[src/rtl/muldiv_unit_if.sv]
// Request/response bundle between the issue stage and the iterative multiply/divide unit.
// The requester drives operands and control; the unit returns status and write-back fields.
interface muldiv_unit_if #(
  parameter int unsigned D_WIDTH = 32,
  parameter int unsigned A_WIDTH = 5
);
  logic               start;
  logic [2:0]         funct3;
  logic [D_WIDTH-1:0] op_a;
  logic [D_WIDTH-1:0] op_b;
  logic [A_WIDTH-1:0] rd_in;
  logic               flush;
  logic               busy;
  logic               done;
  logic [D_WIDTH-1:0] result;
  logic [A_WIDTH-1:0] rd_out;
  logic               reg_write;

  modport master (
    output start, funct3, op_a, op_b, rd_in, flush,
    input  busy, done, result, rd_out, reg_write
  );

  modport slave (
    input  start, funct3, op_a, op_b, rd_in, flush,
    output busy, done, result, rd_out, reg_write
  );
endinterface

[src/rtl/muldiv_unit.sv]
// Iterative RV32M multiply/divide: radix-2 shift-add multiply and restoring divide,
// fixed D_WIDTH+1 cycle latency, one operation in flight, registered write-back outputs.
module muldiv_unit #(
  parameter int unsigned D_WIDTH = 32,
  parameter int unsigned A_WIDTH = 5
) (
  input logic          clk,
  input logic          rst_n,
  muldiv_unit_if.slave bus
);
  localparam int unsigned P_WIDTH = 2 * D_WIDTH;
  localparam int unsigned CNT_W   = $clog2(D_WIDTH);

  typedef enum logic [1:0] {IDLE, CALC, DONE} state_t;

  state_t             state;
  logic [CNT_W-1:0]   count;
  logic [2:0]         op;
  logic               sign_a;
  logic               sign_b;
  logic               b_zero;
  logic [D_WIDTH-1:0] opnd;
  logic [P_WIDTH-1:0] acc;
  logic               busy_q;
  logic               done_q;
  logic               reg_write_q;
  logic [D_WIDTH-1:0] result_q;
  logic [A_WIDTH-1:0] rd_q;

  // Operand signedness and magnitudes of the incoming request
  logic               is_div;
  logic               neg_a;
  logic               neg_b;
  logic [D_WIDTH-1:0] mag_a;
  logic [D_WIDTH-1:0] mag_b;

  always_comb begin
    is_div = bus.funct3[2];
    neg_a  = 1'b0;
    neg_b  = 1'b0;
    if (is_div) begin
      neg_a = ~bus.funct3[0] & bus.op_a[D_WIDTH-1];
      neg_b = ~bus.funct3[0] & bus.op_b[D_WIDTH-1];
    end else begin
      neg_a = (bus.funct3[1:0] != 2'b11) & bus.op_a[D_WIDTH-1];
      neg_b = ~bus.funct3[1] & bus.op_b[D_WIDTH-1];
    end
    mag_a = neg_a ? -bus.op_a : bus.op_a;
    mag_b = neg_b ? -bus.op_b : bus.op_b;
  end

  // One iteration: acc holds {partial product, multiplier} or {remainder, quotient}
  logic [D_WIDTH:0]   mul_sum;
  logic [D_WIDTH:0]   div_shift;
  logic               div_ge;
  logic [D_WIDTH-1:0] div_diff;
  logic [P_WIDTH-1:0] acc_step;

  always_comb begin
    mul_sum   = {1'b0, acc[P_WIDTH-1:D_WIDTH]} + (acc[0] ? {1'b0, opnd} : '0);
    div_shift = acc[P_WIDTH-1:D_WIDTH-1];
    div_ge    = div_shift >= {1'b0, opnd};
    div_diff  = div_shift[D_WIDTH-1:0] - opnd;
    if (op[2]) begin
      acc_step = {(div_ge ? div_diff : div_shift[D_WIDTH-1:0]), acc[D_WIDTH-2:0], div_ge};
    end else begin
      acc_step = {mul_sum, acc[D_WIDTH-1:1]};
    end
  end

  // Sign fix-up and result selection from the last iteration
  logic               res_neg;
  logic [P_WIDTH-1:0] prod_s;
  logic [D_WIDTH-1:0] quot;
  logic [D_WIDTH-1:0] rmd;
  logic [D_WIDTH-1:0] fin;

  always_comb begin
    res_neg = sign_a ^ sign_b;
    prod_s  = res_neg ? -acc_step : acc_step;
    quot    = acc_step[D_WIDTH-1:0];
    rmd     = acc_step[P_WIDTH-1:D_WIDTH];
    fin     = '0;
    case (op)
      3'b000:                 fin = prod_s[D_WIDTH-1:0];
      3'b001, 3'b010, 3'b011: fin = prod_s[P_WIDTH-1:D_WIDTH];
      3'b100, 3'b101:         fin = b_zero ? '1 : (res_neg ? -quot : quot);
      default:                fin = sign_a ? -rmd : rmd;
    endcase
  end

  always_ff @(posedge clk or negedge rst_n) begin
    if (!rst_n) begin
      state       <= IDLE;
      count       <= '0;
      op          <= '0;
      sign_a      <= 1'b0;
      sign_b      <= 1'b0;
      b_zero      <= 1'b0;
      opnd        <= '0;
      acc         <= '0;
      busy_q      <= 1'b0;
      done_q      <= 1'b0;
      reg_write_q <= 1'b0;
      result_q    <= '0;
      rd_q        <= '0;
    end else begin
      done_q      <= 1'b0;
      reg_write_q <= 1'b0;
      case (state)
        IDLE: begin
          if (bus.start && !bus.flush) begin
            state  <= CALC;
            busy_q <= 1'b1;
            count  <= '0;
            op     <= bus.funct3;
            sign_a <= neg_a;
            sign_b <= neg_b;
            b_zero <= (bus.op_b == '0);
            opnd   <= is_div ? mag_b : mag_a;
            acc    <= {{D_WIDTH{1'b0}}, (is_div ? mag_a : mag_b)};
            rd_q   <= bus.rd_in;
          end
        end
        CALC: begin
          if (bus.flush) begin
            state  <= IDLE;
            busy_q <= 1'b0;
          end else begin
            acc   <= acc_step;
            count <= count + CNT_W'(1);
            if (count == CNT_W'(D_WIDTH - 1)) begin
              state       <= DONE;
              result_q    <= fin;
              done_q      <= 1'b1;
              reg_write_q <= (rd_q != A_WIDTH'(0));
            end
          end
        end
        default: begin
          state  <= IDLE;
          busy_q <= 1'b0;
        end
      endcase
    end
  end

  assign bus.busy      = busy_q;
  assign bus.done      = done_q;
  assign bus.reg_write = reg_write_q;
  assign bus.result    = result_q;
  assign bus.rd_out    = rd_q;
endmodule

[src/flat_wrapper.sv]
// flat-port wrapper written by rule: the top's interface ports become plain ports
module muldiv_unit_flat 
#(
  parameter int unsigned D_WIDTH = 32,
  parameter int unsigned A_WIDTH = 5
)
  (clk, rst_n, bus_start, bus_funct3, bus_op_a, bus_op_b, bus_rd_in, bus_flush, bus_busy, bus_done, bus_result, bus_rd_out, bus_reg_write);
  muldiv_unit_if #(.D_WIDTH(D_WIDTH), .A_WIDTH(A_WIDTH)) bus_i ();
  input logic clk;
  input logic rst_n;
  input wire logic [$bits(bus_i.start)-1:0] bus_start;
  input wire logic [$bits(bus_i.funct3)-1:0] bus_funct3;
  input wire logic [$bits(bus_i.op_a)-1:0] bus_op_a;
  input wire logic [$bits(bus_i.op_b)-1:0] bus_op_b;
  input wire logic [$bits(bus_i.rd_in)-1:0] bus_rd_in;
  input wire logic [$bits(bus_i.flush)-1:0] bus_flush;
  output wire logic [$bits(bus_i.busy)-1:0] bus_busy;
  output wire logic [$bits(bus_i.done)-1:0] bus_done;
  output wire logic [$bits(bus_i.result)-1:0] bus_result;
  output wire logic [$bits(bus_i.rd_out)-1:0] bus_rd_out;
  output wire logic [$bits(bus_i.reg_write)-1:0] bus_reg_write;
  assign bus_i.start = bus_start;
  assign bus_i.funct3 = bus_funct3;
  assign bus_i.op_a = bus_op_a;
  assign bus_i.op_b = bus_op_b;
  assign bus_i.rd_in = bus_rd_in;
  assign bus_i.flush = bus_flush;
  assign bus_busy = bus_i.busy;
  assign bus_done = bus_i.done;
  assign bus_result = bus_i.result;
  assign bus_rd_out = bus_i.rd_out;
  assign bus_reg_write = bus_i.reg_write;
  muldiv_unit #(.D_WIDTH(D_WIDTH), .A_WIDTH(A_WIDTH)) u_core (.clk(clk), .rst_n(rst_n), .bus(bus_i));
endmodule
[config.mk]
export PLATFORM = ihp-sg13g2
export DESIGN_NAME = muldiv_unit_flat
export DESIGN_NICKNAME = d
export VERILOG_FILES = /design/src/rtl/muldiv_unit_if.sv /design/src/rtl/muldiv_unit.sv /design/src/flat_wrapper.sv
export SDC_FILE = /design/constraint.sdc
export NUM_CORES = 1
export LEC_CHECK = 0
export BUFFER_PORTS_ARGS = -buffer_cell sg13g2_buf_2
export CAP_MARGIN = 20
export CELL_PAD_IN_SITES_DETAIL_PLACEMENT = 0
export CELL_PAD_IN_SITES_GLOBAL_PLACEMENT = 1
export CORE_MARGIN = 24
export CORE_UTILIZATION = 50
export CTS_CLUSTER_SIZE = 8
export DETAILED_ROUTE_END_ITERATION = 8
export GPL_ROUTABILITY_DRIVEN = 0
export GPL_TIMING_DRIVEN = 0
export PLACE_DENSITY_LB_ADDON = 0.1
export SLEW_MARGIN = 20
export SYNTH_ARGS = -nofsm -noshare
export SYNTH_HDL_FRONTEND = slang
export SYNTH_SLANG_ARGS = --single-unit
[constraint.sdc]
create_clock -name clk -period 5.5 [get_ports clk]
set_input_delay 0.275 -clock clk [delete_from_list [all_inputs] [get_ports clk]]
set_output_delay 0.275 -clock clk [all_outputs]
set_load 0.05 [all_outputs]
---- Word-level counts from Yosys, hierarchy flattened ----
Index checks and enable logic that the tools add are counted.
word-level totals
  bits in registers ....................... 149
  bits of input ports ..................... 76
  output and inout port bits .............. 40
  logic and storage cells ................. 89
cells by class
  multiplexer cells ....................... 33
  magnitude comparators ................... 1
  bitwise gates (word level) .............. 8
  equal/unequal tests ..................... 12
  reduce and logical (&&, ||, !) cells .... 14
  $add $sub $neg .......................... 8
operator list
  operator               number
  $mux W32               9
  $mux W64               4
  $neg A32 Y32           4
  $pmux W64 S2           1
  $pmux W32 S3           1
  $neg A64 Y64           1
  $add A32 B33 Y33       1
  $ge A33 B32 Y1         1
  $logic_not A32 Y1      1
  $sub A32 B32 Y32       1
  $mux W1                10
  $mux W5                2
  $pmux W5 S2            1
  $eq A3 B2 Y1 const B   2
  $eq A3 B3 Y1 const B   2
  $mux W2                3
  $ne A2 B2 Y1 const B   3
  $reduce_and A2 Y1      3
  $reduce_and A3 Y1      2
  $add A5 B1 Y5 const B  1
  $eq A5 B5 Y1 const B   1
  $reduce_bool A5 Y1     1
  $and A1 B1 Y1          4
  $pmux W2 S2            1
  other kinds (14)       16

---- Depth between registers and ports, before layout ----
  word-level depth ........................ 7
  mapped depth ............................ 27
  gate-level depth less buffers ........... 16

---- Worst setup path before layout ----
Ideal clock, no wire load.
  path kind ............................... reg2reg
  start point ............................. register u_core.acc[36]
  end point ............................... register u_core.result_q[31], in the netlist u_core.bus.result[31]
  cell stages (with the launch flop) ...... 27
  required time ........................... 5383 ps
  path buffers ............................ 10
  data arrival time ....................... 2994 ps
  setup time .............................. 117 ps
  period minus slack after synthesis ...... 3111 ps
  slack ................................... 2389 ps
  cell sequence ........................... dfrbpq_1 buf_8 xor2_1 or3_1 buf_2 or4_1 and4_1 buf_8 or3_2 buf_8 nand4_1 o21ai_1 buf_8 a221oi_1 buf_2 and4_1 buf_8 nand3_1 buf_4 nor3_2 buf_8 and2_1 buf_8 nand4_1 mux2_1 nand4_1 and2_1
on the way
  longest elaborated chain between the ends .. 6
  elaborated cells on any way between the ends .. 13
  those cells by class .................... add/sub (5); order compare (1); mux (7)
RTL lines
  what                                                line                                  source
  start: declaration                                  muldiv_unit.sv:23                     logic [P_WIDTH-1:0] acc;
  start signal: assignment                            muldiv_unit.sv:121                    acc <= {{D_WIDTH{1'b0}}, (is_div ? mag_a : mag_b)};
  start signal: assignment                            muldiv_unit.sv:130                    acc <= acc_step;
  $sub A32 B32 Y32 or $ge A33 B32 Y1 (tied branches)  muldiv_unit.sv:63, muldiv_unit.sv:62
  $mux W32 or $mux W64 (tied branches)                muldiv_unit.sv:65, muldiv_unit.sv:64
  $mux W64 *                                          muldiv_unit.sv:64                     if (op[2]) begin
  $neg A64 Y64, or another cell as far along          muldiv_unit.sv:80                     prod_s = res_neg ? -acc_step : acc_step;
  $mux W64, or another cell as far along              muldiv_unit.sv:80
  $pmux W32 S3 *                                      muldiv_unit.sv:84                     case (op)
  end signal: assignment                              muldiv_unit.sv:134                    result_q <= fin;
  end: declaration                                    muldiv_unit.sv:27                     logic [D_WIDTH-1:0] result_q;
Mark *: on every way between the ends. The rest lies on a longest branch, timed or not.
A chain may end at the register's enable or synchronous reset.

---- Worst setup path in the final report ----
  start point ............................. register u_core.acc[0]
  end point ............................... register u_core.result_q[31], in the netlist u_core.bus.result[31]
on the way
  longest elaborated chain between the ends .. 7
  elaborated cells on any way between the ends .. 11
  those cells by class .................... add/sub (4); mux (7)
RTL lines
  what                    line               source
  $mux W32                muldiv_unit.sv:60  mul_sum = {1'b0, acc[P_WIDTH-1:D_WIDTH]} + (acc[0] ? {1'b0, opnd} : '0);
  $add A32 B33 Y33        muldiv_unit.sv:60
  $mux W64 *              muldiv_unit.sv:64
  $neg A32 Y32            muldiv_unit.sv:87  3'b100, 3'b101: fin = b_zero ? '1 : (res_neg ? -quot : quot);
  $mux W32 (2 in series)  muldiv_unit.sv:87
  $pmux W32 S3 *          muldiv_unit.sv:84
Marks and branches as above.

==> flow_metrics.py <==
metrics = {
    "placed_design": {
        "dp_slack_ns": 0.04191,
        "hpwl_mm": 89.16,
        "portBuffers": 107,
        "place_area_um2": 34590,
    },
    "setup_path": {
        "crit_path_start_kind": "flop",
        "worstPathRequired_ns": 5.78,
        "arrival_ns": 5.45,
        "path_max_fanout": 8,
        "r2r_slack_ns": 0.33,
        "critPathKind": "reg2reg",
        "slowest_stage": "buf_1",
        "end_kind": "flop",
        "max_stage_delay_ns": 0.28,
        "r2r_end": "u_core.bus.result[31]",
        "cpMostUsedCell": "buf_1",
        "rr_worst_depth": 29,
        "reg2reg_from": "u_core.acc[0]",
    },
    "sta": {
        "rsz0062_at_grt": "no",
        "clock.fmax_ghz": 0.1934,
        "slew_violations": 0,
        "skew_ns": 0.03270,
        "hold_violations": 0,
        "tns_ns": 0,
        "relSlewSlack_pct": 82.00,
        "worst_hold_slack_ns": 0.06332,
        "finalSetupViolCount": 0,
        "min_period_ns": 5.170,
        "post-route-period-util_pct": 94.01,
        "fanout_violations": 1,
        "tightest_slew_ns": 0.4513,
        "setup_ws_ns": 0.3297,
    },
    "finish": {
        "utilization_pct": 57.19,
        "antennaDiodeCount": 0,
        "finish.instance_area_um2": 36160,
        "layout-area-overhead-vs-synth_pct": 12.18,
        "drive_above_1_share_pct": 10.45,
        "nets": 3052,
    },
    "floorplan": {
        "rows": 66,
        "start_util_pct": 50.98,
        "core_area_um2": 63230,
        "die_w_um": 301.9,
        "nWellTaps": 0,
        "dieArea_um2": 91140,
        "pin_count": 116,
        "die_h_um": 301.9,
    },
    "synthesis": {
        "synth_area_um2": 32230,
        "synth.distinct_cells": 40,
        "yosys-top-cells-count": "o21ai_1 (267), nand2_1 (266), buf_1 (239)",
        "synth_top_area_share_pct": 22.65,
        "ys.flop_type": "dfrbpq_1",
        "synth_comb_area_leader": "simple AND/OR/NAND/NOR gates",
        "syn_inst": 2627,
        "synth-seq-area-share_pct": 22.65,
        "yosysWarnings": 1,
        "yosysMostFrequentCell": "o21ai_1",
        "synth_compound_area_share_pct": 20.65,
        "ys_ff_latch": 149,
        "synthesis.nets": 2703,
        "synth-xor-area-share_pct": 10.04,
        "synth_area_leaders": "dfrbpq_1 (23%), o21ai_1 (7.5%), xnor2_1 (6.6%), nand2_1 (6.0%), mux2_1 (5.7%)",
        "muxShareOfSynthArea_pct": 5.742,
        "syn_avg_cell_area_um2": 12.27,
        "synth_top_area_cell": "dfrbpq_1",
        "synthSimpleGateAreaFrac_pct": 28.27,
    },
    "route": {
        "postRouteAntennaNets": 0,
        "drt_iter0_markers": 1845,
        "dr_total_vias": 20810,
        "drt-vias-per-instance": 6.971,
        "drc": 0,
        "wl_mm": 107.1,
        "wl_per_cell_um": 35.89,
        "first_pass_iters": 5,
    },
    "grt": {
        "grt_pass1_wl_mm": 153.6,
        "gr-total-overflow": 0,
        "grt_pass1_vias": 19650,
        "antenna_found_initial": 0,
        "grt_max_degree": 17,
        "track_usage_pct": 15.20,
    },
    "clocking": {
        "clock_sinks": 149,
        "cts_inserted_buffers": 49,
        "cts_root_buffer": "buf_8",
        "cts_tree": "done",
        "path_clk_slew_ns": 0.03,
        "h-tree-depth": 5,
        "clock_latency_ns": 0.40,
        "cts_setup_buffers": 0,
        "cts_buffer_depth": 3,
    },
    "worst_hold_path": {
        "hp-start": "bus_rd_in[2]",
        "hold_path.class": "in2reg",
        "hold_path_end": "u_core.bus.rd_out[2]",
        "min_delay_path_depth": 3,
    },
    "flow_run": {
        "drv_cap": 0,
    },
    "power": {
        "power_density_nw_per_um2": 215.7,
        "ir_drop_uv": 6786,
        "power_leakage_nw": 1867,
    },
    "status": {
        "violations": "fanout limit",
        "status": "finished with violations",
    },
}
## stage by stage
| stage | power [mW] | std cells |
|---|---|---|
| after floorplan | 5.024 | 2627 |
| after global placement | 6.102 | 2734 |
| after detailed placement | 6.333 | 2925 |
| after CTS | 7.653 | 2985 |
| after global routing | 8.201 | 2985 |
| final | 7.798 | 2985 |
## timing repair
action | 4_1_cts | 5_1_grt
endpoints found under the setup margin | 0 | 9
gates resized for setup | 0 | 3
hold buffers | 0 | 0
## layout make-up
type                       instances  area (um^2)
sequential                       149         7299
multi-input combinational       1990        20860
clock inverter                    11        59.88
inverter                         134        738.5
fill                            3740        27070
buffer                           354         3337
clock buffer                      49         1504
timing repair buffer             298         2362
## placed cells by master, fill, tap and decap left out, drive strengths merged
master  synthesis  routed
buf           354     701
nand2         268     268
o21ai         267     267
a21oi         205     205
nor2          193     193
dfrbpq        149     149
xnor2         147     147
inv           134     145
nand3         109     109
mux2          102     102
xor2           76      76
nor3           72      72
a221oi         71      71
a22oi          66      66
nor2b          59      59
nand2b         59      59
a21o           48      48
nand4          41      41
and2           39      39
nor4           35      35
or2            29      29
and3           27      27
nand3b         22      22
or3            20      20
and4           19      19
or4            16      16
## worst max path at each step
| stage | from | endpoint |
|---|---|---|
| after floorplan | u_core.acc[36] | u_core.bus.result[31] |
| after global placement | u_core.opnd[26] | u_core.bus.result[31] |
| after detailed placement | u_core.acc[0] | u_core.bus.result[17] |
| after CTS | u_core.acc[0] | u_core.bus.result[17] |
| after global routing | u_core.acc[0] | u_core.bus.result[17] |
| final | u_core.acc[0] | u_core.bus.result[31] |
## per-layer routing
metal   track usage, %  wire length, um
Metal5          0.1252              668
Metal4           2.349            11070
Metal3           24.58            48190
Metal2           34.99            47200
## worst max-delay path, delay by kind of cell (launching register included)
| family | cells | cell delay [ns] |
|---|---|---|
| and+or+nand+nor | 6 | 0.82 |
| DFF | 1 | 0.17 |
| AOI/OAI and AO/OA | 1 | 0.09 |
| xor gates and xnor gates | 1 | 0.17 |
| buffers and inverters | 20 | 3.59 |
| muxes | 1 | 0.18 |
## logic make-up after synthesis
family	Yosys count
flops	149
buf+inv	488
mux	102
simple gates	1008
compound gates	657
xor+xnor	223
## sequential cells by signal, indices dropped and copies added (netlist names)
register	cells
u_core.acc	64
u_core.bus.result	32
u_core.opnd	32
u_core.bus.rd_out	5
u_core.count	5
u_core.op	3
u_core.state	2
u_core.b_zero	1
u_core.bus.busy	1
u_core.bus.done	1
u_core.bus.reg_write	1
u_core.sign_a	1
u_core.sign_b	1
## where the power goes
group | switching, mW | total (mW) | internal [mW]
clock network | 0.441 | 1.31 | 0.870
registers | 0.0744 | 1.82 | 1.75
logic | 2.88 | 4.66 | 1.78
total | 3.40 | 7.80 | 4.40
Note: power is estimated with default switching activity, not from simulation.
